This run uses the ASAP7 PDK with modified .lib files. The gates' delay, capacitance and power values were changed, so the results differ from those of the original ASAP7. The other PDK files (.lef, .gds, wire RC) are unchanged.

<file path="src/rtl/matrix_bus_pkg.sv">
// Shared encodings for the matrix subsystem bus arbiter.
// State, read-select and address window constants.
package matrix_bus_pkg;

  localparam logic ST_M0_OWN = 1'b0;
  localparam logic ST_M1_OWN = 1'b1;

  typedef enum logic {
    M0_OWN = ST_M0_OWN,
    M1_OWN = ST_M1_OWN
  } state_e;

  typedef logic [1:0] rsel_t;

  localparam rsel_t RSEL_NONE = 2'b00;
  localparam rsel_t RSEL_S0   = 2'b01;
  localparam rsel_t RSEL_S1   = 2'b10;

  localparam logic [7:0] S0_BASE = 8'h00;
  localparam logic [7:0] S1_BASE = 8'h20;

endpackage

</file>
<file path="src/rtl/bus_addr_decoder.sv">
// Maps the top address bits of the bus owner onto slave selects.
// Output is ordered {S1_sel,S0_sel}, matching the read-select encoding.
module bus_addr_decoder
  import matrix_bus_pkg::*;
#(
  parameter logic [2:0] S0_WIN = 3'b000,
  parameter logic [2:0] S1_WIN = 3'b001
) (
  input  logic       en_i,
  input  logic [2:0] win_i,
  output rsel_t      sel_o
);

  assign sel_o[0] = en_i && (win_i == S0_WIN);
  assign sel_o[1] = en_i && (win_i == S1_WIN);

endmodule

</file>
<file path="src/rtl/matrix_bus_arbiter.sv">
// Two-master, two-slave shared bus: arbiter with hold-limit preemption,
// address decode, write routing and one-cycle registered read return.
module matrix_bus_arbiter
  import matrix_bus_pkg::*;
#(
  parameter int         MAX_HOLD = 16,
  parameter logic [7:0] S0_BASE  = matrix_bus_pkg::S0_BASE,
  parameter logic [7:0] S1_BASE  = matrix_bus_pkg::S1_BASE
) (
  input  logic        clk,
  input  logic        reset_n,
  input  logic        M0_req,
  input  logic        M0_wr,
  input  logic [7:0]  M0_address,
  input  logic [31:0] M0_dout,
  input  logic        M1_req,
  input  logic        M1_wr,
  input  logic [7:0]  M1_address,
  input  logic [31:0] M1_dout,
  output logic        M0_grant,
  output logic        M1_grant,
  output logic [31:0] M_din,
  output logic        S0_sel,
  output logic        S1_sel,
  output logic        S_wr,
  output logic [7:0]  S_address,
  output logic [31:0] S_din,
  input  logic [31:0] S0_dout,
  input  logic [31:0] S1_dout
);

  localparam int CW = (MAX_HOLD > 2) ? $clog2(MAX_HOLD) : 1;
  localparam int HL = (MAX_HOLD > 0) ? MAX_HOLD - 1 : 0;
  localparam logic [CW-1:0] HOLD_LAST = CW'(HL);

  state_e        state_q, state_d;
  logic [CW-1:0] hold_q, hold_d;
  rsel_t         rsel_q, rsel_d;

  logic  owner_req;
  logic  owner_wr;
  logic  other_req;
  logic  preempt;
  rsel_t sel;

  always_comb begin
    owner_req = M0_req;
    owner_wr  = M0_wr;
    other_req = M1_req;
    S_address = M0_address;
    S_din     = M0_dout;
    if (state_q == M1_OWN) begin
      owner_req = M1_req;
      owner_wr  = M1_wr;
      other_req = M0_req;
      S_address = M1_address;
      S_din     = M1_dout;
    end
  end

  assign preempt = (MAX_HOLD != 0) && owner_req && other_req &&
                   (hold_q == HOLD_LAST);

  always_comb begin
    state_d = state_q;
    unique case (state_q)
      M0_OWN: if (M1_req && (!M0_req || preempt)) state_d = M1_OWN;
      M1_OWN: if (!M1_req || preempt)             state_d = M0_OWN;
      default: state_d = M0_OWN;
    endcase
  end

  // Counter only runs while the other master is actually waiting.
  always_comb begin
    hold_d = hold_q;
    if ((state_d != state_q) || !other_req)
      hold_d = '0;
    else if ((MAX_HOLD != 0) && (hold_q != HOLD_LAST))
      hold_d = hold_q + 1'b1;
  end

  bus_addr_decoder #(
    .S0_WIN(S0_BASE[7:5]),
    .S1_WIN(S1_BASE[7:5])
  ) u_dec (
    .en_i (owner_req),
    .win_i(S_address[7:5]),
    .sel_o(sel)
  );

  assign M0_grant = (state_q == M0_OWN);
  assign M1_grant = (state_q == M1_OWN);
  assign S0_sel   = sel[0];
  assign S1_sel   = sel[1];
  assign S_wr     = owner_wr && owner_req;

  assign rsel_d = S_wr ? RSEL_NONE : sel;

  always_comb begin
    M_din = 32'h0;
    if (rsel_q == RSEL_S0)
      M_din = S0_dout;
    else if (rsel_q == RSEL_S1)
      M_din = S1_dout;
  end

  always_ff @(posedge clk) begin
    if (!reset_n) begin
      state_q <= M0_OWN;
      hold_q  <= '0;
      rsel_q  <= RSEL_NONE;
    end else begin
      state_q <= state_d;
      hold_q  <= hold_d;
      rsel_q  <= rsel_d;
    end
  end

endmodule

</file>
<file path="config.mk">
export PLATFORM = asap7
export DESIGN_NAME = matrix_bus_arbiter
export DESIGN_NICKNAME = d
export VERILOG_FILES = /design/src/rtl/matrix_bus_pkg.sv /design/src/rtl/bus_addr_decoder.sv /design/src/rtl/matrix_bus_arbiter.sv
export SDC_FILE = /design/constraint.sdc
export NUM_CORES = 1
export LEC_CHECK = 0
export BC_NLDM_LIB_FILES = /design/modified/asap7sc7p5t_AO_RVT_FF_nldm_211120.lib /design/modified/asap7sc7p5t_INVBUF_RVT_FF_nldm_220122.lib /design/modified/asap7sc7p5t_OA_RVT_FF_nldm_211120.lib /design/modified/asap7sc7p5t_SIMPLE_RVT_FF_nldm_211120.lib /design/modified/asap7sc7p5t_SEQ_RVT_FF_nldm_220123.lib
export BUFFER_PORTS_ARGS = -buffer_cell BUFx2_ASAP7_75t_R
export CELL_PAD_IN_SITES_DETAIL_PLACEMENT = 0
export CELL_PAD_IN_SITES_GLOBAL_PLACEMENT = 1
export CORE_MARGIN = 1.2
export CORE_UTILIZATION = 18
export CORNER = BC
export DETAILED_ROUTE_END_ITERATION = 10
export PLACE_DENSITY_LB_ADDON = 0.1
export SYNTH_ARGS = -nofsm -noshare
export SYNTH_HDL_FRONTEND = slang
export SYNTH_HIERARCHICAL = 1
export SYNTH_MINIMUM_KEEP_SIZE = 0
export SYNTH_SLANG_ARGS = --single-unit
</file>
<file path="constraint.sdc">
# times in ps, capacitances in fF
create_clock -name clk -period 390 [get_ports clk]
set_input_delay 117 -clock clk [delete_from_list [all_inputs] [get_ports clk]]
set_output_delay 117 -clock clk [all_outputs]
set_load 2 [all_outputs]
</file>
<file path="asap7_excerpts/config.mk">
# From asap7/config.mk (excerpt)
# A value set with ?= is a default, which the design's own settings replace.
export DONT_USE_CELLS          = *x1p*_ASAP7* *xp*_ASAP7*
export DONT_USE_CELLS          += SDF* ICG*
export PLACE_DENSITY ?= 0.60
export MIN_ROUTING_LAYER       ?= M2
export MIN_CLK_ROUTING_LAYER   ?= M4
export MAX_ROUTING_LAYER       ?= M7
</file>
<file path="asap7_excerpts/tech.lef">
# From asap7/lef/asap7_tech_1x_201209.lef (excerpt)
LAYER M2
  TYPE ROUTING ;
  DIRECTION HORIZONTAL ;
  WIDTH 0.018 ;
  PITCH 0.045 0.036 ;
END M2
LAYER M3
  TYPE ROUTING ;
  DIRECTION VERTICAL ;
  PITCH 0.036 ;
  WIDTH 0.018 ;
END M3
LAYER M4
  TYPE ROUTING ;
  DIRECTION HORIZONTAL ;
  PITCH 0.048 ;
  WIDTH 0.024 ;
END M4
LAYER M5
  TYPE ROUTING ;
  DIRECTION VERTICAL ;
  PITCH 0.048 ;
  WIDTH 0.024 ;
END M5
LAYER M6
  TYPE ROUTING ;
  DIRECTION HORIZONTAL ;
  PITCH 0.064 ;
  WIDTH 0.032 ;
END M6
LAYER M7
  TYPE ROUTING ;
  DIRECTION VERTICAL ;
  PITCH 0.064 ;
  WIDTH 0.032 ;
  TYPE ROUTING ;
  DIRECTION VERTICAL ;
END M7
# From asap7/lef/asap7sc7p5t_28_R_1x_220121a.lef (excerpt)
SITE asap7sc7p5t
  CLASS CORE ;
  SIZE 0.054 BY 0.270 ;
END asap7sc7p5t
</file>
<file path="asap7_excerpts/setRC.tcl">
# From asap7/setRC.tcl (excerpt)
# kohm/um and fF/um, for estimates until the routed wires are extracted.
set_layer_rc -layer M2 -resistance 4.62311E-02 -capacitance 1.84542E-01
set_layer_rc -layer M3 -resistance 3.63251E-02 -capacitance 1.53955E-01
set_layer_rc -layer M4 -resistance 2.03083E-02 -capacitance 1.89434E-01
set_layer_rc -layer M5 -resistance 1.93005E-02 -capacitance 1.71593E-01
set_layer_rc -layer M6 -resistance 1.18619E-02 -capacitance 1.76146E-01
set_layer_rc -layer M7 -resistance 1.25311E-02 -capacitance 1.47030E-01
set_wire_rc -signal -resistance 3.23151E-02 -capacitance 1.73323E-01
set_wire_rc -clock -resistance 5.13971E-02 -capacitance 1.44549E-01
</file>
<file path="asap7_excerpts/modified/cells.lib">
/* Modified .lib (not the original ASAP7 values) */
/* Excerpt of the modified library that the flow read. Cells: for some kinds of gate, the type with
   the most total area after synthesis of the first run. Some cells of the worst setup path after
   synthesis of the first run are included. Some of that path's arcs have their delay table, with
   only the index points near the path's slews and loads. Of an arc's conditions, only those that
   set its delay on the path are kept. The other tables are samples, cut to their first index
   points. Units and nominal conditions, the same in each file, are given once. Other cells,
   attributes and tables are omitted. */
/* /design/modified/asap7sc7p5t_AO_RVT_FF_nldm_211120.lib (modified) */
library (asap7sc7p5t_AO_RVT_FF_nldm_211120) {
  delay_model : table_lookup;
  capacitive_load_unit (1,ff);
  leakage_power_unit : "1pW";
  time_unit : "1ps";
  voltage_unit : "1V";
  nom_voltage : 0.77;
  lu_table_template (delay_template_7x7_x1) {
    variable_1 : input_net_transition;
    variable_2 : total_output_net_capacitance;
  }
  power_lut_template (power_template_7x7_x1) {
    variable_1 : input_transition_time;
    variable_2 : total_output_net_capacitance;
  }
  cell (AO21x1_ASAP7_75t_R) {
    area : 0.08748;
    pin (Y) {
      direction : output;
      function : "(A1 * A2) + (B)";
      timing () {
        related_pin : "B";
        timing_sense : positive_unate;
        timing_type : combinational;
        when : "(!A1 * A2)";
        cell_fall (delay_template_7x7_x1) {
          index_1 ("5, 10");
          index_2 ("1.44, 2.88, 5.76");
          values ( \
            "25.41, 31.0227, 41.2615", \
            "27.0624, 32.6586, 42.913" \
          );
        }
      }
    }
    pin (A1) {
      direction : input;
      capacitance : 0.551807;
      rise_capacitance : 0.551807;
      fall_capacitance : 0.544321;
    }
    pin (A2) {
      direction : input;
      capacitance : 0.564414;
      rise_capacitance : 0.564414;
      fall_capacitance : 0.564261;
    }
    pin (B) {
      direction : input;
      capacitance : 0.564672;
      rise_capacitance : 0.557868;
      fall_capacitance : 0.564672;
    }
  }
  cell (AO22x1_ASAP7_75t_R) {
    area : 0.13122;
    leakage_power () {
      value : 33.0637;
    }
    pin (Y) {
      direction : output;
      function : "(A1 * A2) + (B1 * B2)";
      internal_power () {
        related_pin : "B2";
        when : "(!A1 * !A2 * B1)";
        rise_power (power_template_7x7_x1) {
          index_1 ("5, 10, 20");
          index_2 ("0.72, 1.44");
          values ( \
            "0.112588, 0.117191", \
            "0.108768, 0.113103", \
            "0.105384, 0.108283" \
          );
        }
      }
    }
    pin (A1) {
      direction : input;
      capacitance : 0.369458;
      rise_capacitance : 0.369458;
      fall_capacitance : 0.369249;
    }
    pin (A2) {
      direction : input;
      capacitance : 0.401473;
      rise_capacitance : 0.396544;
      fall_capacitance : 0.401473;
    }
    pin (B1) {
      direction : input;
      capacitance : 0.391143;
      rise_capacitance : 0.391143;
      fall_capacitance : 0.386522;
    }
    pin (B2) {
      direction : input;
      capacitance : 0.414855;
      rise_capacitance : 0.414855;
      fall_capacitance : 0.414341;
    }
  }
}
/* /design/modified/asap7sc7p5t_INVBUF_RVT_FF_nldm_220122.lib (modified) */
library (asap7sc7p5t_INVBUF_RVT_FF_nldm_211120) {
  lu_table_template (delay_template_7x7_x1) {
    variable_1 : input_net_transition;
    variable_2 : total_output_net_capacitance;
  }
  cell (BUFx2_ASAP7_75t_R) {
    area : 0.0729;
    leakage_power () {
      value : 38.2706;
    }
    pin (Y) {
      direction : output;
      function : "A";
      timing () {
        related_pin : "A";
        timing_sense : positive_unate;
        timing_type : combinational;
        cell_rise (delay_template_7x7_x1) {
          index_1 ("5, 10, 20");
          index_2 ("1.44, 2.88");
          values ( \
            "16.0413, 18.9322", \
            "17.9688, 20.8524", \
            "21.3846, 24.2503" \
          );
        }
      }
    }
    pin (A) {
      direction : input;
      capacitance : 0.490486;
      rise_capacitance : 0.490486;
      fall_capacitance : 0.4902;
    }
  }
  cell (INVx1_ASAP7_75t_R) {
    area : 0.04374;
    leakage_power () {
      value : 28.3761;
    }
    pin (Y) {
      direction : output;
      function : "!A";
      timing () {
        related_pin : "A";
        timing_sense : negative_unate;
        timing_type : combinational;
        cell_rise (delay_template_7x7_x1) {
          index_1 ("10, 20, 40");
          index_2 ("0.72, 1.44");
          values ( \
            "13.5568, 17.9834", \
            "17.807, 23.6869", \
            "23.7443, 31.5417" \
          );
        }
      }
    }
    pin (A) {
      direction : input;
      capacitance : 0.629019;
      rise_capacitance : 0.628984;
      fall_capacitance : 0.629019;
    }
  }
}
/* /design/modified/asap7sc7p5t_OA_RVT_FF_nldm_211120.lib (modified) */
library (asap7sc7p5t_OA_RVT_FF_nldm_211120) {
  lu_table_template (delay_template_7x7_x1) {
    variable_1 : input_net_transition;
    variable_2 : total_output_net_capacitance;
  }
  cell (OA211x2_ASAP7_75t_R) {
    area : 0.11664;
    leakage_power () {
      value : 88.9947;
    }
    pin (Y) {
      direction : output;
      function : "(A1 * B * C) + (A2 * B * C)";
      timing () {
        related_pin : "A1";
        timing_sense : positive_unate;
        timing_type : combinational;
        cell_rise (delay_template_7x7_x1) {
          index_1 ("5, 10, 20");
          index_2 ("1.44, 2.88");
          values ( \
            "27.2962, 31.3633", \
            "29.298, 33.2302", \
            "33.1521, 37.1797" \
          );
        }
      }
    }
    pin (A1) {
      direction : input;
      capacitance : 0.519519;
      rise_capacitance : 0.515173;
      fall_capacitance : 0.519519;
    }
    pin (A2) {
      direction : input;
      capacitance : 0.547602;
      rise_capacitance : 0.547264;
      fall_capacitance : 0.547602;
    }
    pin (B) {
      direction : input;
      capacitance : 0.419536;
      rise_capacitance : 0.419536;
      fall_capacitance : 0.413079;
    }
    pin (C) {
      direction : input;
      capacitance : 0.429371;
      rise_capacitance : 0.429371;
      fall_capacitance : 0.421576;
    }
  }
}
/* /design/modified/asap7sc7p5t_SIMPLE_RVT_FF_nldm_211120.lib (modified) */
library (asap7sc7p5t_SIMPLE_RVT_FF_nldm_250407) {
  lu_table_template (delay_template_7x7) {
    variable_1 : input_net_transition;
    variable_2 : total_output_net_capacitance;
  }
  power_lut_template (power_template_7x7) {
    variable_1 : input_transition_time;
    variable_2 : total_output_net_capacitance;
  }
  cell (AND2x2_ASAP7_75t_R) {
    area : 0.08748;
    cell_leakage_power : 45.6947;
    leakage_power () {
      value : 45.6947;
    }
    pin (Y) {
      direction : output;
      function : "(A * B)";
      timing () {
        related_pin : "B";
        timing_sense : positive_unate;
        timing_type : combinational;
        cell_fall (delay_template_7x7) {
          index_1 ("5, 10, 20");
          index_2 ("1.44, 2.88");
          values ( \
            "24.7943, 28.7872", \
            "27.7173, 31.7105", \
            "33.4099, 37.3759" \
          );
        }
      }
      internal_power () {
        related_pin : "B";
        rise_power (power_template_7x7) {
          index_1 ("5, 10, 20");
          index_2 ("1.44, 2.88");
          values ( \
            "0.461979, 0.477406", \
            "0.454994, 0.468478", \
            "0.446202, 0.454543" \
          );
        }
      }
    }
    pin (A) {
      direction : input;
      capacitance : 0.593803;
      rise_capacitance : 0.593803;
      fall_capacitance : 0.581948;
    }
    pin (B) {
      direction : input;
      capacitance : 0.605862;
      rise_capacitance : 0.604946;
      fall_capacitance : 0.605862;
    }
  }
  cell (AND4x2_ASAP7_75t_R) {
    area : 0.11664;
    pin (Y) {
      direction : output;
      function : "(A * B * C * D)";
      timing () {
        related_pin : "B";
        timing_sense : positive_unate;
        timing_type : combinational;
        cell_rise (delay_template_7x7) {
          index_1 ("20, 40");
          index_2 ("1.44, 2.88, 5.76");
          values ( \
            "49.9121, 55.7257, 65.1941", \
            "56.5858, 62.5088, 72.0806" \
          );
        }
      }
    }
    pin (A) {
      direction : input;
      capacitance : 0.68969;
      rise_capacitance : 0.688556;
      fall_capacitance : 0.68969;
    }
    pin (B) {
      direction : input;
      capacitance : 0.644324;
      rise_capacitance : 0.644324;
      fall_capacitance : 0.632852;
    }
    pin (C) {
      direction : input;
      capacitance : 0.641935;
      rise_capacitance : 0.641935;
      fall_capacitance : 0.630091;
    }
    pin (D) {
      direction : input;
      capacitance : 0.660553;
      rise_capacitance : 0.660553;
      fall_capacitance : 0.647715;
    }
  }
  cell (NAND2x1_ASAP7_75t_R) {
    area : 0.08748;
    cell_leakage_power : 58.4182;
    leakage_power () {
      value : 58.4182;
    }
    pin (Y) {
      direction : output;
      function : "(!A) + (!B)";
      timing () {
        related_pin : "A";
        timing_sense : negative_unate;
        timing_type : combinational;
        cell_rise (delay_template_7x7) {
          index_1 ("5, 10, 20");
          index_2 ("0.72, 1.44, 2.88");
          values ( \
            "11.8651, 14.9285, 20.8834", \
            "14.3728, 17.4545, 23.45", \
            "18.8103, 22.4771, 28.7089" \
          );
        }
      }
    }
    pin (A) {
      direction : input;
      capacitance : 1.06819;
      rise_capacitance : 1.06819;
      fall_capacitance : 1.03486;
    }
    pin (B) {
      direction : input;
      capacitance : 1.06974;
      rise_capacitance : 1.06815;
      fall_capacitance : 1.06974;
    }
  }
  cell (NOR2x1_ASAP7_75t_R) {
    area : 0.08748;
    cell_leakage_power : 36.6983;
    leakage_power () {
      value : 36.6983;
    }
    pin (Y) {
      direction : output;
      function : "(!A * !B)";
      timing () {
        related_pin : "A";
        timing_sense : negative_unate;
        timing_type : combinational;
        cell_rise (delay_template_7x7) {
          index_1 ("5, 10");
          index_2 ("0.72, 1.44");
          values ( \
            "13.5916, 17.3757", \
            "16.0329, 19.9378" \
          );
        }
      }
    }
    pin (A) {
      direction : input;
      capacitance : 0.871552;
      rise_capacitance : 0.8422;
      fall_capacitance : 0.871552;
    }
    pin (B) {
      direction : input;
      capacitance : 0.883352;
      rise_capacitance : 0.883352;
      fall_capacitance : 0.881784;
    }
  }
  cell (OR4x1_ASAP7_75t_R) {
    area : 0.10206;
    cell_leakage_power : 60.7782;
    leakage_power () {
      value : 60.7782;
    }
    pin (Y) {
      direction : output;
      function : "(A) + (B) + (C) + (D)";
      timing () {
        related_pin : "A";
        timing_sense : positive_unate;
        timing_type : combinational;
        cell_rise (delay_template_7x7) {
          index_1 ("5, 10, 20");
          index_2 ("0.72, 1.44");
          values ( \
            "16.3119, 19.6799", \
            "18.6426, 22.0147", \
            "21.8554, 25.2947" \
          );
        }
      }
    }
    pin (A) {
      direction : input;
      capacitance : 0.7489;
      rise_capacitance : 0.7489;
      fall_capacitance : 0.747133;
    }
    pin (B) {
      direction : input;
      capacitance : 0.699555;
      rise_capacitance : 0.686444;
      fall_capacitance : 0.699555;
    }
    pin (C) {
      direction : input;
      capacitance : 0.698061;
      rise_capacitance : 0.683619;
      fall_capacitance : 0.698061;
    }
    pin (D) {
      direction : input;
      capacitance : 0.718705;
      rise_capacitance : 0.703004;
      fall_capacitance : 0.718705;
    }
  }
  cell (XNOR2x1_ASAP7_75t_R) {
    area : 0.17496;
    cell_leakage_power : 112.074;
    leakage_power () {
      value : 112.074;
    }
    pin (Y) {
      direction : output;
      function : "(A * B) + (!A * !B)";
      timing () {
        related_pin : "A";
        timing_sense : non_unate;
        timing_type : combinational;
        cell_rise (delay_template_7x7) {
          index_1 ("5, 10");
          index_2 ("0.72, 1.44");
          values ( \
            "12.9734, 16.44", \
            "15.7177, 19.1189" \
          );
        }
      }
    }
    pin (A) {
      direction : input;
      capacitance : 1.6476;
      rise_capacitance : 1.60385;
      fall_capacitance : 1.6476;
    }
    pin (B) {
      direction : input;
      capacitance : 1.66526;
      rise_capacitance : 1.65125;
      fall_capacitance : 1.66526;
    }
  }
}
/* /design/modified/asap7sc7p5t_SEQ_RVT_FF_nldm_220123.lib (modified) */
library (asap7sc7p5t_SEQ_RVT_FF_nldm_220123) {
  lu_table_template (delay_template_7x7) {
    variable_1 : input_net_transition;
    variable_2 : total_output_net_capacitance;
  }
  power_lut_template (passive_power_template_7x1) {
    variable_1 : input_transition_time;
  }
  cell (DFFHQNx1_ASAP7_75t_R) {
    area : 0.2916;
    leakage_power () {
      value : 69.3211;
    }
    pin (QN) {
      direction : output;
      function : "IQN";
      timing () {
        related_pin : "CLK";
        timing_sense : non_unate;
        timing_type : rising_edge;
        cell_rise (delay_template_7x7) {
          index_1 ("5, 10, 20");
          index_2 ("0.72, 1.44");
          values ( \
            "38.8181, 42.6491", \
            "40.627, 44.4122", \
            "43.5755, 47.4087" \
          );
        }
      }
    }
    pin (CLK) {
      direction : input;
      capacitance : 0.53767;
      rise_capacitance : 0.532972;
      fall_capacitance : 0.53767;
      internal_power () {
        when : "(!D * !QN)";
        fall_power (passive_power_template_7x1) {
          index_1 ("5, 10, 20");
          values ( \
            "0.656944, 0.651641, 0.646922" \
          );
        }
      }
    }
    pin (D) {
      direction : input;
      capacitance : 0.639991;
      rise_capacitance : 0.639991;
      fall_capacitance : 0.637834;
    }
    ff (IQN,IQNN) {
      clocked_on : "CLK";
      next_state : "!D";
    }
  }
}
</file>
# results with the modified .lib
* After elaboration in Yosys (flattened, before gate mapping) *
Cells that the tools add are included.
Widths: inputs -> output; s select.

word-level totals
  flip-flop bits (word level) = 7
  input port bits = 150
  output and inout port bits = 77
  word-level logic and storage cells = 37

operators by class
  add/subtract/negate cells = 1
  equal/unequal tests = 6
  muxes and demuxes = 10
  bitwise logic cells = 2
  reductions and logical operators = 15

operators by type and width
  cell                 number
  $mux 32              3
  $mux 8               1
  $logic_and 1x1->1    6
  $mux 1               5
  $add 4x1->4 const B  1
  $eq 4x4->1 const B   1
  $ne 4x4->1 const B   1
  $reduce_or 2->1      2
  $eq 3x1->1 const B   1
  $logic_not 1->1      3
  $logic_not 3->1      1
  $logic_or 1x1->1     3
  $eq 2x1->1 const B   1
  $eq 2x2->1 const B   1
  $not 1->1            2
  $pmux 1 s2           1
  $ne 1x1->1           1

* Logic depth before layout (Yosys ltp) *
Gate-level depths: netlist of the first run.

  word-level depth = 10
  depth in mapped cells = 7
  depth with buffers taken out = 5

* Hierarchy *
The synthesis of the first run kept the hierarchy.

by module, submodules not included
  module              times used  cells an instance  area an instance (µm²)  sequential area each (µm²)
  matrix_bus_arbiter  1           158                16.665                  2.041
  bus_addr_decoder    1           5                  0.394                   0.000

* Least setup slack after synthesis of the first run *
No wires, ideal clock.

  path type = input-to-output
  start point = in M0_address[5]
  end point = out S0_sel
  arrival time = 245.8 ps
  slack = 27.2 ps
  stages on the path = 4
  path buffers = 0
  path through = AND2x2 AO21x1 INVx1 AND4x2

between the ends
  longest elaborated chain between the ends = 3

RTL lines
  item                    RTL line                  source
  from (decl)             matrix_bus_arbiter.sv:14  input logic [7:0] M0_address,
  $mux 8                  matrix_bus_arbiter.sv:52  if (state_q == M1_OWN) begin
  named net S_address[5]  matrix_bus_arbiter.sv:26  output logic [7:0] S_address,
  $logic_not 3->1         bus_addr_decoder.sv:14    assign sel_o[0] = en_i && (win_i == S0_WIN);
  $logic_and 1x1->1       bus_addr_decoder.sv:14
  to (decl)               matrix_bus_arbiter.sv:23  output logic S0_sel,

The timed path passes the listed nets, and every way through them passes these cells.

* Worst setup path in the final report of the first run *
  start point = in M0_address[6]
  end point = out S1_sel

between the ends
  longest elaborated chain between the ends = 3

RTL lines
  item               RTL line                  source
  $mux 8             matrix_bus_arbiter.sv:52
  $eq 3x1->1         bus_addr_decoder.sv:15    assign sel_o[1] = en_i && (win_i == S1_WIN);
  $logic_and 1x1->1  bus_addr_decoder.sv:15
  to (decl)          matrix_bus_arbiter.sv:24  output logic S1_sel,

Every way passes these cells.

* The excerpt's cells in the synthesized netlist of the first run *
instances and area
  cell type                      number  area (µm²)
  AO22x1                         32      4.199
  AND2x2                         43      3.762
  AO21x1                         41      3.587
  DFFHQNx1                       7       2.041
  BUFx2                          14      1.021
  AND4x2                         3       0.350
  INVx1                          4       0.175
  XNOR2x1                        1       0.175
  OA211x2                        1       0.117
  OR4x1                          1       0.102
  NAND2x1                        1       0.087
  NOR2x1                         1       0.087
  types not in the excerpt (10)  14      1.356
  all cells                      163     17.059

* Cell delays on the worst setup path before layout of the first run *
No wires, ideal clock.

start of the path
  path type = input-to-output
  input arrival = 117.0 ps

arc by arc
  cell type  pins    edges         slew at the input (ps)  load (fF)  cell delay (ps)
  AND2x2     B -> Y  fall -> fall  0.0                     0.56       19.4
  AO21x1     B -> Y  fall -> fall  9.8                     3.26       34.0
  INVx1      A -> Y  fall -> rise  28.4                    0.64       19.6
  AND4x2     B -> Y  rise -> rise  23.1                    2.64       55.8

at the end point
  arrival time = 245.8 ps
  required time = 273.0 ps
  slack = 27.2 ps

# results with the modified .lib
==> impl_results.html, run 1 <==
<table>
<tr><th>Metric</th><th>Value</th></tr>
<tr><th colspan="2">Run status</th></tr>
<tr><td>Run status</td><td>completed</td></tr>
<tr><th colspan="2">STA</th></tr>
<tr><td>Worst clock skew</td><td>1.83 ps</td></tr>
<tr><td>Endpoints failing setup</td><td>0</td></tr>
<tr><td>Final period utilization</td><td>99.4%</td></tr>
<tr><td>Unrepaired setup endpoints after global routing</td><td>true</td></tr>
<tr><td>Max Fclk</td><td>2580 MHz</td></tr>
<tr><td>Clock period minus final worst setup slack</td><td>388 ps</td></tr>
<tr><td>Slew at the pin closest to its max-slew limit</td><td>101 ps</td></tr>
<tr><td>Final count of hold timing violations</td><td>0</td></tr>
<tr><td>Hold slack final</td><td>71.2 ps</td></tr>
<tr><td>Max-slew headroom</td><td>68.5%</td></tr>
<tr><td>Total count of max-transition violations in the final report</td><td>0</td></tr>
<tr><th colspan="2">Place</th></tr>
<tr><td>HPWL after detailed placement</td><td>820 µm</td></tr>
<tr><td>Number of cells in the design after placement</td><td>453</td></tr>
<tr><td>Number of buffer cells added on primary ports</td><td>226</td></tr>
<tr><td>Final weighted congestion of routability-driven global placement</td><td>0.528</td></tr>
<tr><th colspan="2">Synth</th></tr>
<tr><td>Synth Register Bits</td><td>7</td></tr>
<tr><td>Post-synth cell types</td><td>22</td></tr>
<tr><td>Mapped Area</td><td>17.1 µm²</td></tr>
<tr><td>Dominant cells by area after synthesis</td><td>AO22x1_ASAP7_75t_R 25%, AND2x2_ASAP7_75t_R 22%, AO21x1_ASAP7_75t_R 21%</td></tr>
<tr><td>Warning count from the yosys run</td><td>33</td></tr>
<tr><td>Top cell type by total area after synthesis</td><td>AO22x1_ASAP7_75t_R</td></tr>
<tr><td>Share of the synthesized area in the top cell type</td><td>24.6%</td></tr>
<tr><td>Post-synthesis average cell area</td><td>0.105 µm²</td></tr>
<tr><td>Sequential area share after synthesis</td><td>12.0%</td></tr>
<tr><td>Net Count, Synth</td><td>313</td></tr>
<tr><td>Post-synthesis instance total</td><td>163</td></tr>
<tr><th colspan="2">Route</th></tr>
<tr><td>Antenna-violating nets left</td><td>0</td></tr>
<tr><td>Drt total wl</td><td>921 µm</td></tr>
<tr><td>Drc violations</td><td>0</td></tr>
<tr><td>WL per Instance</td><td>2.01 µm</td></tr>
<tr><td>Routed via count</td><td>2582</td></tr>
<tr><td>Initial detailed-routing violation count</td><td>7</td></tr>
<tr><td>Via density per instance</td><td>5.63</td></tr>
<tr><td>Number of optimization iterations in the first detailed-route pass</td><td>2</td></tr>
<tr><th colspan="2">Final layout</th></tr>
<tr><td>Layout cell share with drive strength beyond 1</td><td>75.3%</td></tr>
<tr><td>Signed area change from the synthesized netlist to the final layout</td><td>112%</td></tr>
<tr><td>Final #Nets</td><td>540</td></tr>
<tr><td>Inserted Diodes</td><td>0</td></tr>
<tr><td>Finished Layout Cells</td><td>459</td></tr>
<tr><th colspan="2">Power</th></tr>
<tr><td>Largest voltage drop on the vdd net</td><td>0.647 mV</td></tr>
<tr><td>Power per unit of standard cell area</td><td>3600 nW/µm²</td></tr>
<tr><td>Leakage Power</td><td>0.0110 µW</td></tr>
<tr><th colspan="2">Worst setup path</th></tr>
<tr><td>Critical Path, Cell by Cell</td><td>BUFx4f -&gt; AND2x4 -&gt; AO21x1 -&gt; INVx2 -&gt; AND4x2 -&gt; BUFx3</td></tr>
<tr><td>Classification of the worst setup path</td><td>input port to primary output</td></tr>
<tr><td>Largest fanout on the critical path</td><td>2</td></tr>
<tr><td>Worst EP required</td><td>273 ps</td></tr>
<tr><td>Kind of launch point of the worst setup path</td><td>input port</td></tr>
<tr><td>Arrival time at the worst endpoint</td><td>271 ps</td></tr>
<tr><td>Combined buffer and inverter count along the critical path</td><td>3</td></tr>
<tr><td>Family with the most delay on the worst path</td><td>simple AND/OR/NAND/NOR gates</td></tr>
<tr><td>Biggest cell delay along the critical path</td><td>51 ps</td></tr>
<tr><td>CP Capture Type</td><td>primary output</td></tr>
<tr><td>Critical-path cell with the highest stage delay</td><td>AND4x2_ASAP7_75t_R</td></tr>
<tr><th colspan="2">Clock network</th></tr>
<tr><td>CTS Buffer Depth</td><td>2</td></tr>
<tr><td>Cell chosen for the clock root</td><td>BUFx2_ASAP7_75t_R</td></tr>
<tr><td>Number of buffers inserted by hold repair at cts</td><td>0</td></tr>
<tr><td>Sinks on Clock Net</td><td>7</td></tr>
<tr><td>Inserted Clock Buffers</td><td>3</td></tr>
<tr><td>Insertion delay to the later sink of the worst-skew pair</td><td>35 ps</td></tr>
<tr><td>Clock tree from TritonCTS</td><td>built</td></tr>
<tr><td>CTS H-tree lvls</td><td>1</td></tr>
<tr><td>Clock-pin slew of the registers on the worst-case setup and hold paths</td><td>15 ps</td></tr>
<tr><th colspan="2">Global route</th></tr>
<tr><td>Wire length of the first global-routing pass</td><td>1.36 mm</td></tr>
<tr><td>Via count of the first global-routing pass</td><td>2509</td></tr>
<tr><td>Congestion Overflow GR</td><td>0</td></tr>
<tr><td>GRT Overall Usage</td><td>7.15%</td></tr>
<tr><td>Pin count of the biggest net entering global routing</td><td>33</td></tr>
<tr><th colspan="2">Die</th></tr>
<tr><td>Num rows</td><td>35</td></tr>
<tr><td>Height of the chip</td><td>12.1 µm</td></tr>
<tr><td>Area of the die</td><td>147 µm²</td></tr>
<tr><td>Area inside the core boundary</td><td>91.3 µm²</td></tr>
<tr><td>Starting utilization of the core area</td><td>18.7%</td></tr>
<tr><td>Die Width</td><td>12.1 µm</td></tr>
<tr><td>I/O pin total</td><td>227</td></tr>
<tr><th colspan="2">Hold path</th></tr>
<tr><td>Tightest Hold Check Type</td><td>register to register</td></tr>
<tr><th colspan="2">Run</th></tr>
<tr><td>Max-capacitance violation count</td><td>0</td></tr>
</table>
## repair_timing
item	4_1_cts	5_1_grt
resized for setup	11	2
endpoints found under the setup margin	2	2
setup buffers	2	0
pin swaps	1	1
## stage by stage
step | area, µm² | setup slack (ps) | setup TNS (ps) | total power [µW] | utilization [%]
2_1_floorplan | 17.1 | 27.2 | 0 | 66.5 | -
3_3_place_gp | 35.3 | -4.26 | -8.44 | 109 | 38.6
3_5_place_dp | 35.3 | -5.41 | -10.2 | 109 | 38.6
4_1_cts | 36.0 | 0.106 | 0 | 131 | 39.5
5_1_grt | 36.1 | -3.82 | -7.27 | 136 | 39.5
6_report | 36.1 | 2.49 | 0 | 130 | 39.5
## placed cells by master (no fill, tap or decap), drive strengths merged
cell	n
NAND2	1
INV	7
AND5	2
XNOR2	1
AND4	4
AND3	3
XOR2	1
AND2	43
OAI21	1
AO22	32
AOI21	1
BUF	241
OA211	1
OR4	1
OR3	1
NOR2	1
AO21	41
DFFHQN	7
## power by group
group	switching, µW	internal, µW	total [µW]
Sequential	1.06	25.0	26.1
Clock	10.4	11.0	21.4
Combinational	35.8	46.8	82.6
Total	47.3	82.8	130
## metal layers
layer	part of all wire [%]	wire length, µm	track usage [%]
M5	9.8	90	3.94
M6	0	0	0
M7	0	0	0
M3	32	295	10.7
M4	22	205	6.80
M2	36	330	14.6
## registers in the layout, indices dropped and copies added, names as in the netlist
| signal | cells |
|---|---|
| M1_grant | 1 |
| hold_q | 4 |
| rsel_q | 2 |
## path summary, 6_finish.rpt
path / start / to / slack, ps / cells past startpoint
hold / removal: hold_q[0] / hold_q[0] / 71 / 1
setup reg to reg: M1_grant / rsel_q[1] / 134 / 5
setup / recovery: M0_address[6] / S1_sel / 2 / 6
hold reg to reg: hold_q[0] / hold_q[0] / 71 / 1
## synth_stat cells (all sizes together)
cell and n:
OR4 1, BUF 15, AO21 41, OAI21 1, XNOR2 1, INV 7, AOI21 1, DFFHQN 7
AND2 43, XOR2 1, AND3 3, AO22 32, AND5 2, AND4 4, NAND2 1, OR3 1
NOR2 1, OA211 1
## cell type report
cell class / instances / area [µm²]
well taps: 70 / 2.04
inverters: 7 / 0.379
flip-flops and latches: 7 / 2.06
multi-input cells: 134 / 13.7
fillers: 482 / 55.2
clock buffers: 4 / 0.321
repair buffers: 237 / 17.6
## kinds of logic after synthesis
family	share of synthesized area, %
flip-flops	12.0
XOR/XNOR	1.97
AND/OR/NAND/NOR	29.7
AO/OA/AOI/OAI	47.7
buffers and inverters	8.63
## worst register-to-register path: stages, from the launching register on
cell,delay [ps]
DFFHQNx2_ASAP7_75t_R,67
AND2x4_ASAP7_75t_R,43
AO21x1_ASAP7_75t_R,29
INVx2_ASAP7_75t_R,18
AND4x2_ASAP7_75t_R,51
AND3x1_ASAP7_75t_R,36
No activity file was read; power rests on OpenSTA's default activity.
==> run 2: changes to the inputs <==
--- a/config.mk
+++ b/config.mk
@@ -5,6 +5,7 @@
 export SDC_FILE = /design/constraint.sdc
 export NUM_CORES = 1
 export LEC_CHECK = 0
+export ABC_AREA = 0
 export BC_NLDM_LIB_FILES = /design/modified/asap7sc7p5t_AO_RVT_FF_nldm_211120.lib /design/modified/asap7sc7p5t_INVBUF_RVT_FF_nldm_220122.lib /design/modified/asap7sc7p5t_OA_RVT_FF_nldm_211120.lib /design/modified/asap7sc7p5t_SIMPLE_RVT_FF_nldm_211120.lib /design/modified/asap7sc7p5t_SEQ_RVT_FF_nldm_220123.lib
 export BUFFER_PORTS_ARGS = -buffer_cell BUFx2_ASAP7_75t_R
 export CELL_PAD_IN_SITES_DETAIL_PLACEMENT = 0
@@ -13,7 +14,8 @@
 export CORE_UTILIZATION = 18
 export CORNER = BC
 export DETAILED_ROUTE_END_ITERATION = 10
-export PLACE_DENSITY_LB_ADDON = 0.1
+export PLACE_DENSITY = 0.88
+export SETUP_SLACK_MARGIN = 50.0
 export SYNTH_ARGS = -nofsm -noshare
 export SYNTH_HDL_FRONTEND = slang
 export SYNTH_HIERARCHICAL = 1
# results with the modified .lib
==> run 2 against run 1 <==
- clock-buffer cell count did not move
- first-iteration DRC count up 43%
- sequential power barely moved
- highest routed layer unchanged
- final cell count up 3.1%
- critical path type unchanged
- wire length up 0.11%
==> impl_results.html, run 2 (synthesis gave the netlist of run 1 again) <==
<table>
<tr><th>Metric</th><th>Value</th></tr>
<tr><th colspan="2">Clock network</th></tr>
<tr><td>Cell chosen for the clock root</td><td>BUFx2_ASAP7_75t_R</td></tr>
<tr><td>CTS H-tree lvls</td><td>1 (unchanged)</td></tr>
<tr><td>CTS Buffer Depth</td><td>2 (unchanged)</td></tr>
<tr><td>Sinks on Clock Net</td><td>7 (unchanged)</td></tr>
<tr><td>Clock tree from TritonCTS</td><td>built</td></tr>
<tr><td>Insertion delay to the later sink of the worst-skew pair</td><td>35 ps (about the same)</td></tr>
<tr><td>Inserted Clock Buffers</td><td>3 (unchanged)</td></tr>
<tr><td>Clock-pin slew of the registers on the worst-case setup and hold paths</td><td>14 ps (about the same)</td></tr>
<tr><td>Number of buffers inserted by hold repair at cts</td><td>0 (unchanged)</td></tr>
<tr><th colspan="2">STA</th></tr>
<tr><td>Worst clock skew</td><td>1.77 ps (-0.0586 ps)</td></tr>
<tr><td>Max Fclk</td><td>2610 MHz (+1.1%)</td></tr>
<tr><td>Unrepaired setup endpoints after global routing</td><td>true</td></tr>
<tr><td>Endpoints failing setup</td><td>0 (unchanged)</td></tr>
<tr><td>Final period utilization</td><td>98.3% (-1.1 points)</td></tr>
<tr><td>Clock period minus final worst setup slack</td><td>383 ps (-4.18 ps)</td></tr>
<tr><td>Final count of hold timing violations</td><td>0 (unchanged)</td></tr>
<tr><td>Slew at the pin closest to its max-slew limit</td><td>60.9 ps (-39.9 ps)</td></tr>
<tr><td>Total count of max-transition violations in the final report</td><td>0 (unchanged)</td></tr>
<tr><td>Max-slew headroom</td><td>81.0% (+12 points)</td></tr>
<tr><th colspan="2">Hold path</th></tr>
<tr><td>Tightest Hold Check Type</td><td>register to register</td></tr>
<tr><th colspan="2">Die</th></tr>
<tr><td>I/O pin total</td><td>227 (unchanged)</td></tr>
<tr><td>Num rows</td><td>35 (unchanged)</td></tr>
<tr><td>Area inside the core boundary</td><td>91.3 µm² (unchanged)</td></tr>
<tr><td>Die Width</td><td>12.1 µm (unchanged)</td></tr>
<tr><td>Height of the chip</td><td>12.1 µm (unchanged)</td></tr>
<tr><td>Area of the die</td><td>147 µm² (unchanged)</td></tr>
<tr><td>Starting utilization of the core area</td><td>18.7% (unchanged)</td></tr>
<tr><th colspan="2">Final layout</th></tr>
<tr><td>Share of the core filled with cells in the final layout</td><td>44.1% (+4.6 points)</td></tr>
<tr><td>Most frequent cells in the layout</td><td>208 x BUFx2_ASAP7_75t_R, 38 x AO21x1_ASAP7_75t_R, 32 x AO22x1_ASAP7_75t_R</td></tr>
<tr><td>Layout cell share with drive strength beyond 1</td><td>77.4% (+2.1 points)</td></tr>
<tr><td>Max FFs per register</td><td>4 (unchanged)</td></tr>
<tr><td>Leading cell type in the layout, fill and taps excluded</td><td>BUFx2_ASAP7_75t_R</td></tr>
<tr><td># fillers</td><td>467 (-3.1%)</td></tr>
<tr><td>Signed area change from the synthesized netlist to the final layout</td><td>136%</td></tr>
<tr><td>Register with the most flip-flops</td><td>hold_q</td></tr>
<tr><td>Final #Nets</td><td>554 (+2.6%)</td></tr>
<tr><td>Final design instance area without fill</td><td>40.3 µm² (+12%)</td></tr>
<tr><td>Inserted Diodes</td><td>0 (unchanged)</td></tr>
<tr><th colspan="2">Route</th></tr>
<tr><td>M2 Routed Length</td><td>292 µm (-12%)</td></tr>
<tr><td>Routed length on M4</td><td>177 µm (-14%)</td></tr>
<tr><td>Drc violations</td><td>0 (unchanged)</td></tr>
<tr><td>Routed via count</td><td>2689 (+4.1%)</td></tr>
<tr><td>Number of optimization iterations in the first detailed-route pass</td><td>3 (+1)</td></tr>
<tr><td>WL per Instance</td><td>1.95 µm (-2.9%)</td></tr>
<tr><td>Drt total wl</td><td>922 µm (+0.11%)</td></tr>
<tr><td>Via density per instance</td><td>5.68 (+1.1%)</td></tr>
<tr><td>M3 Wirelength</td><td>355 µm (+20%)</td></tr>
<tr><td>Initial detailed-routing violation count</td><td>10 (+3)</td></tr>
<tr><td>Antenna-violating nets left</td><td>0 (unchanged)</td></tr>
<tr><th colspan="2">Worst setup path</th></tr>
<tr><td>Biggest cell delay along the critical path</td><td>49 ps (-2 ps)</td></tr>
<tr><td>Kind of launch point of the worst setup path</td><td>input port</td></tr>
<tr><td>CP Capture Type</td><td>primary output</td></tr>
<tr><td>Family with the most delay on the worst path</td><td>simple AND/OR/NAND/NOR gates</td></tr>
<tr><td>Critical-path cell with the highest stage delay</td><td>AND4x2_ASAP7_75t_R</td></tr>
<tr><td>Combined buffer and inverter count along the critical path</td><td>3 (unchanged)</td></tr>
<tr><td>Critical Path, Cell by Cell</td><td>BUFx6f -&gt; AND2x4 -&gt; AO21x2 -&gt; INVx2 -&gt; AND4x2 -&gt; BUFx3</td></tr>
<tr><td>Classification of the worst setup path</td><td>input port to primary output</td></tr>
<tr><td>Arrival time at the worst endpoint</td><td>266 ps (-4 ps)</td></tr>
<tr><td>Largest fanout on the critical path</td><td>2 (unchanged)</td></tr>
<tr><td>Worst EP required</td><td>273 ps (about the same)</td></tr>
<tr><th colspan="2">Place</th></tr>
<tr><td>Dpl cell area</td><td>35.1 µm² (-0.33%)</td></tr>
<tr><td>Final weighted congestion of routability-driven global placement</td><td>0.569 (+7.9%)</td></tr>
<tr><td>HPWL after detailed placement</td><td>766 µm (-6.6%)</td></tr>
<tr><td>Number of buffer cells added on primary ports</td><td>226 (unchanged)</td></tr>
<tr><th colspan="2">Global route</th></tr>
<tr><td>Global-route M4 utilization</td><td>6.07% (-0.72 points)</td></tr>
<tr><td>Global routing M3 resource utilization</td><td>10.8% (+0.082 points)</td></tr>
<tr><td>Pin count of the biggest net entering global routing</td><td>39 (+18%)</td></tr>
<tr><td>Grt M2 use</td><td>11.8% (-2.8 points)</td></tr>
<tr><td>Via count of the first global-routing pass</td><td>2670 (+6.4%)</td></tr>
<tr><td>GRT Overall Usage</td><td>6.55% (-0.60 points)</td></tr>
<tr><td>Congestion Overflow GR</td><td>0 (unchanged)</td></tr>
<tr><td>Wire length of the first global-routing pass</td><td>1.28 mm (-5.9%)</td></tr>
<tr><td>Routing layer with the top usage in global route</td><td>M2</td></tr>
<tr><th colspan="2">Power</th></tr>
<tr><td>Post-layout total power</td><td>143 µW (+10%)</td></tr>
<tr><td>Leakage Power</td><td>0.0136 µW (+24%)</td></tr>
<tr><td>Largest voltage drop on the vdd net</td><td>0.723 mV (+12%)</td></tr>
<tr><td>Power per unit of standard cell area</td><td>3550 nW/µm² (-1.5%)</td></tr>
<tr><th colspan="2">Run status</th></tr>
<tr><td>Run status</td><td>completed</td></tr>
<tr><th colspan="2">Run</th></tr>
<tr><td>Max-capacitance violation count</td><td>0 (unchanged)</td></tr>
</table>
## run 2: changes by cell type in the layout (fill, tap and decap cells not counted)
cell	before	now
BUFx2_ASAP7_75t_R	224	208
AND2x2_ASAP7_75t_R	40	27
AND2x4_ASAP7_75t_R	3	16
BUFx3_ASAP7_75t_R	14	27
BUFx12f_ASAP7_75t_R	0	8
BUFx6f_ASAP7_75t_R	1	9
AO21x1_ASAP7_75t_R	41	38
AO21x2_ASAP7_75t_R	0	3
INVx1_ASAP7_75t_R	4	2
INVx2_ASAP7_75t_R	2	4
BUFx4_ASAP7_75t_R	1	2
INVx4_ASAP7_75t_R	1	0
INVx6_ASAP7_75t_R	0	1
## run 2: area by class of cell
type	instances	area, µm²	area share [%]
timing repair buffer	251	20.9	51.9
multi-input combinational	134	14.5	36.0
sequential	7	2.06	5.10
tap	70	2.04	5.06
inverter	7	0.437	1.08
clock buffer	4	0.321	0.796
## run 2: through the flow
stage | setup TNS [ps] | std cells | setup WS [ps] | hold slack, ps
2_1_floorplan | 0 | 163 | 35.5 | 66.9
3_3_place_gp | -0.124 | 449 | -0.124 | 69.0
3_5_place_dp | -1.54 | 449 | -0.970 | 70.7
4_1_cts | 0 | 455 | 6.01 | 71.0
5_1_grt | 0 | 473 | 3.43 | 73.7
6_report | 0 | 473 | 6.68 | 71.6
## run 2: worst paths after layout
kind / start / to / slack (ps) / cells past startpoint
max: M0_address[7] / S0_sel / 7 / 6
min: hold_q[0] / hold_q[0] / 72 / 1
max reg2reg: M1_grant / rsel_q[1] / 131 / 7
min reg2reg: hold_q[0] / hold_q[0] / 72 / 1
## run 2: worst reg2reg max path, stage delays in order (launching register included)
cell and delay [ps]:
DFFHQNx2_ASAP7_75t_R 62, BUFx6f_ASAP7_75t_R 27, INVx6_ASAP7_75t_R 15, BUFx3_ASAP7_75t_R 19, AO21x1_ASAP7_75t_R 23, AND4x2_ASAP7_75t_R 50, BUFx3_ASAP7_75t_R 19, AND3x1_ASAP7_75t_R 31
## run 2: layer usage
metal  share of wire (%)  vias to the layer above
M5                    10                        0
M3                    39                      280
M6                     0                        0
M4                    19                      103
M7                     0                        -
M2                    32                     1233
M1                     -                     1073
## run 2: timing repair
action / CTS / global route
gates cloned: 0 / 8
setup endpoints to repair: 73 / 72
setup buffers: 2 / 10
gates resized for setup: 24 / 56
pin swaps: 3 / 15
## run 2: report_power, final
part | switching [µW] | internal (µW) | total (µW) | leakage (µW)
clock | 9.91 | 11.0 | 20.9 | 0.0000909
combinational | 39.7 | 56.6 | 96.3 | 0.0129
sequential | 0.879 | 25.0 | 25.9 | 0.000548
total | 50.5 | 92.6 | 143 | 0.0136
==> run 3: changes to the inputs <==
--- a/config.mk
+++ b/config.mk
@@ -10,12 +10,12 @@
 export BUFFER_PORTS_ARGS = -buffer_cell BUFx2_ASAP7_75t_R
 export CELL_PAD_IN_SITES_DETAIL_PLACEMENT = 0
 export CELL_PAD_IN_SITES_GLOBAL_PLACEMENT = 1
-export CORE_MARGIN = 1.2
+export CORE_MARGIN = 2
 export CORE_UTILIZATION = 18
 export CORNER = BC
 export DETAILED_ROUTE_END_ITERATION = 10
+export GPL_TIMING_DRIVEN = 0
 export PLACE_DENSITY = 0.88
-export SETUP_SLACK_MARGIN = 50.0
 export SYNTH_ARGS = -nofsm -noshare
 export SYNTH_HDL_FRONTEND = slang
 export SYNTH_HIERARCHICAL = 1
# results with the modified .lib
==> run 3 against run 2 <==
- non-clock buffer count fell by 3
- final area is 7.7% lower
- final cell count shrank 0.63%
- flip-flop and latch count unchanged
- via count is 0.82% lower
- sequential share of layout area grew 0.39 points
- critical path depth stayed put
- clock-buffer cell count did not move
==> impl_results.html, run 3 (synthesis gave the netlist of run 1 again) <==
<table>
<tr><th>Metric</th><th>Value</th></tr>
<tr><th colspan="2">Route</th></tr>
<tr><td>M3 Wirelength</td><td>369 µm (+3.9%)</td></tr>
<tr><td>Drt total wl</td><td>1.05 mm (+13%)</td></tr>
<tr><td>Routed length on M4</td><td>234 µm (+32%)</td></tr>
<tr><td>Drc violations</td><td>0 (unchanged)</td></tr>
<tr><td>Routed via count</td><td>2667 (-0.82%)</td></tr>
<tr><td>Initial detailed-routing violation count</td><td>36 (+26)</td></tr>
<tr><td>Number of optimization iterations in the first detailed-route pass</td><td>2 (-1)</td></tr>
<tr><td>M2 Routed Length</td><td>308 µm (+5.5%)</td></tr>
<tr><td>Via density per instance</td><td>5.67 (-0.19%)</td></tr>
<tr><td>WL per Instance</td><td>2.23 µm (+14%)</td></tr>
<tr><td>Antenna-violating nets left</td><td>0 (unchanged)</td></tr>
<tr><th colspan="2">Clock network</th></tr>
<tr><td>Sinks on Clock Net</td><td>7 (unchanged)</td></tr>
<tr><td>Clock-pin slew of the registers on the worst-case setup and hold paths</td><td>14 ps (about the same)</td></tr>
<tr><td>Clock tree from TritonCTS</td><td>built</td></tr>
<tr><td>CTS Buffer Depth</td><td>2 (unchanged)</td></tr>
<tr><td>CTS H-tree lvls</td><td>1 (unchanged)</td></tr>
<tr><td>Cell chosen for the clock root</td><td>BUFx2_ASAP7_75t_R</td></tr>
<tr><td>Number of buffers inserted by hold repair at cts</td><td>0 (unchanged)</td></tr>
<tr><td>Insertion delay to the later sink of the worst-skew pair</td><td>34 ps (about the same)</td></tr>
<tr><td>Inserted Clock Buffers</td><td>3 (unchanged)</td></tr>
<tr><th colspan="2">Final layout</th></tr>
<tr><td>Leading cell type in the layout, fill and taps excluded</td><td>BUFx2_ASAP7_75t_R</td></tr>
<tr><td>Inserted Diodes</td><td>0 (unchanged)</td></tr>
<tr><td># fillers</td><td>501 (+7.3%)</td></tr>
<tr><td>Most frequent cells in the layout</td><td>237 x BUFx2_ASAP7_75t_R, 41 x AND2x2_ASAP7_75t_R, 41 x AO21x1_ASAP7_75t_R</td></tr>
<tr><td>Register with the most flip-flops</td><td>hold_q</td></tr>
<tr><td>Layout cell share with drive strength beyond 1</td><td>75.8% (-1.7 points)</td></tr>
<tr><td>Max FFs per register</td><td>4 (unchanged)</td></tr>
<tr><td>Signed area change from the synthesized netlist to the final layout</td><td>118%</td></tr>
<tr><td>Final #Nets</td><td>551 (-0.54%)</td></tr>
<tr><td>Final design instance area without fill</td><td>37.2 µm² (-7.7%)</td></tr>
<tr><th colspan="2">Die</th></tr>
<tr><td>I/O pin total</td><td>227 (unchanged)</td></tr>
<tr><td>Area inside the core boundary</td><td>91.3 µm² (unchanged)</td></tr>
<tr><td>Starting utilization of the core area</td><td>18.7% (unchanged)</td></tr>
<tr><td>Height of the chip</td><td>13.7 µm (+13%)</td></tr>
<tr><td>Num rows</td><td>35 (unchanged)</td></tr>
<tr><td>Die Width</td><td>13.7 µm (+13%)</td></tr>
<tr><td>Area of the die</td><td>189 µm² (+28%)</td></tr>
<tr><th colspan="2">STA</th></tr>
<tr><td>Endpoints failing setup</td><td>0 (unchanged)</td></tr>
<tr><td>Final period utilization</td><td>99.6% (+1.3 points)</td></tr>
<tr><td>Min setup slack post-route</td><td>1.68 ps (-5.00 ps)</td></tr>
<tr><td>Slew at the pin closest to its max-slew limit</td><td>45.4 ps (-15.5 ps)</td></tr>
<tr><td>Clock period minus final worst setup slack</td><td>388 ps (+5.00 ps)</td></tr>
<tr><td>Post-route setup TNS</td><td>0 ps (unchanged)</td></tr>
<tr><td>Unrepaired setup endpoints after global routing</td><td>true</td></tr>
<tr><td>Total count of max-transition violations in the final report</td><td>0 (unchanged)</td></tr>
<tr><td>Final count of hold timing violations</td><td>0 (unchanged)</td></tr>
<tr><td>Max Fclk</td><td>2580 MHz (-1.3%)</td></tr>
<tr><td>Worst clock skew</td><td>1.54 ps (-0.226 ps)</td></tr>
<tr><td>Max-slew headroom</td><td>85.8% (+4.8 points)</td></tr>
<tr><th colspan="2">Place</th></tr>
<tr><td>HPWL after detailed placement</td><td>973 µm (+27%)</td></tr>
<tr><td>Setup WS pre-CTS</td><td>-1.98 ps (-1.01 ps)</td></tr>
<tr><td>Dpl cell area</td><td>35.6 µm² (+1.2%)</td></tr>
<tr><td>Final weighted congestion of routability-driven global placement</td><td>0.589 (+3.5%)</td></tr>
<tr><td>Number of buffer cells added on primary ports</td><td>226 (unchanged)</td></tr>
<tr><th colspan="2">Global route</th></tr>
<tr><td>GRT Overall Usage</td><td>6.32% (-0.22 points)</td></tr>
<tr><td>Congestion Overflow GR</td><td>0 (unchanged)</td></tr>
<tr><td>Wire length of the first global-routing pass</td><td>1.53 mm (+19%)</td></tr>
<tr><td>Via count of the first global-routing pass</td><td>2706 (+1.3%)</td></tr>
<tr><td>Pin count of the biggest net entering global routing</td><td>11 (-72%)</td></tr>
<tr><th colspan="2">Run</th></tr>
<tr><td>Max-capacitance violation count</td><td>0 (unchanged)</td></tr>
<tr><th colspan="2">Worst setup path</th></tr>
<tr><td>Family with the most delay on the worst path</td><td>simple AND/OR/NAND/NOR gates</td></tr>
<tr><td>Combined buffer and inverter count along the critical path</td><td>3 (unchanged)</td></tr>
<tr><td>Critical Path, Cell by Cell</td><td>BUFx4f -&gt; AND2x4 -&gt; AO21x1 -&gt; INVx2 -&gt; AND4x2 -&gt; BUFx3</td></tr>
<tr><td>Arrival time at the worst endpoint</td><td>271 ps (+5 ps)</td></tr>
<tr><td>Biggest cell delay along the critical path</td><td>50 ps (+2 ps)</td></tr>
<tr><td>Largest fanout on the critical path</td><td>2 (unchanged)</td></tr>
<tr><td>Critical-path cell with the highest stage delay</td><td>AND4x2_ASAP7_75t_R</td></tr>
<tr><td>Kind of launch point of the worst setup path</td><td>input port</td></tr>
<tr><td>CP Capture Type</td><td>primary output</td></tr>
<tr><td>Classification of the worst setup path</td><td>input port to primary output</td></tr>
<tr><td>Worst EP required</td><td>273 ps (about the same)</td></tr>
<tr><th colspan="2">Power</th></tr>
<tr><td>Power per unit of standard cell area</td><td>3540 nW/µm² (-0.16%)</td></tr>
<tr><td>Leakage Power</td><td>0.0116 µW (-15%)</td></tr>
<tr><td>Largest voltage drop on the vdd net</td><td>0.823 mV (+14%)</td></tr>
<tr><th colspan="2">Hold path</th></tr>
<tr><td>Tightest Hold Check Type</td><td>register to register</td></tr>
<tr><th colspan="2">Run status</th></tr>
<tr><td>Run status</td><td>completed</td></tr>
</table>
==> run 3: changes by cell type in the layout (fill, tap and decap cells not counted), sizes merged <==
cell  previous run  this run
BUF            255       252
==> run 3: through the flow <==
step           hold WS, ps  instances  util [%]  total power, µW
2_1_floorplan         66.9        163         -             66.5
3_3_place_gp          68.7        459      38.9              108
3_5_place_dp          70.2        459      38.9              109
4_1_cts               70.2        465      39.7              131
5_1_grt               74.3        470      40.7              138
6_report              69.9        470      40.7              132
==> run 3: final timing paths <==
| kind | from | end | slack [ps] | cells past startpoint |
|---|---|---|---|---|
| worst min register to register | hold_q[0] | hold_q[0] | 70 | 1 |
| worst max-delay path | M0_address[7] | S1_sel | 2 | 6 |
| worst max register to register | M1_grant | rsel_q[0] | 119 | 8 |
| worst min-delay path | hold_q[0] | hold_q[0] | 70 | 1 |
==> run 3: worst register-to-register path: cells and delay by family, from the launching register on <==
kind	cells	stage delay [ps]
simple gates	3	103
buf+inv	4	83
flops	1	45
compound gates	1	28
==> run 3: layer usage <==
metal,track usage [%],share of wire [%],vias to the layer above
M1,-,-,1067
M2,9.87,29,1188
M3,9.77,35,288
M4,7.35,22,124
M5,5.14,13,0
M6,0,0,0
M7,0,0,-
==> run 3: area by class of cell <==
cell class	count	area (µm²)	share of cell area (%)
inverter	7	0.437	1.18
buffer	15	1.43	3.84
tap	70	2.04	5.49
clock buffer	4	0.321	0.862
timing repair buffer	233	17.3	46.4
sequential	7	2.04	5.49
multi-input combinational	134	13.7	36.7
==> run 3: what timing repair did <==
item | 4_1_cts | 5_1_grt
gates resized for setup | 11 | 12
setup buffers | 2 | 5
hold endpoints to repair | 0 | 0
setup endpoints to repair | 2 | 2
pin swaps | 2 | 5
==> run 3: where the power goes <==
| group | switching [µW] | internal (µW) |
|---|---|---|
| clock network | 9.77 | 11.0 |
| logic | 37.5 | 48.1 |
| registers | 0.522 | 25.0 |
| total | 47.7 | 84.0 |
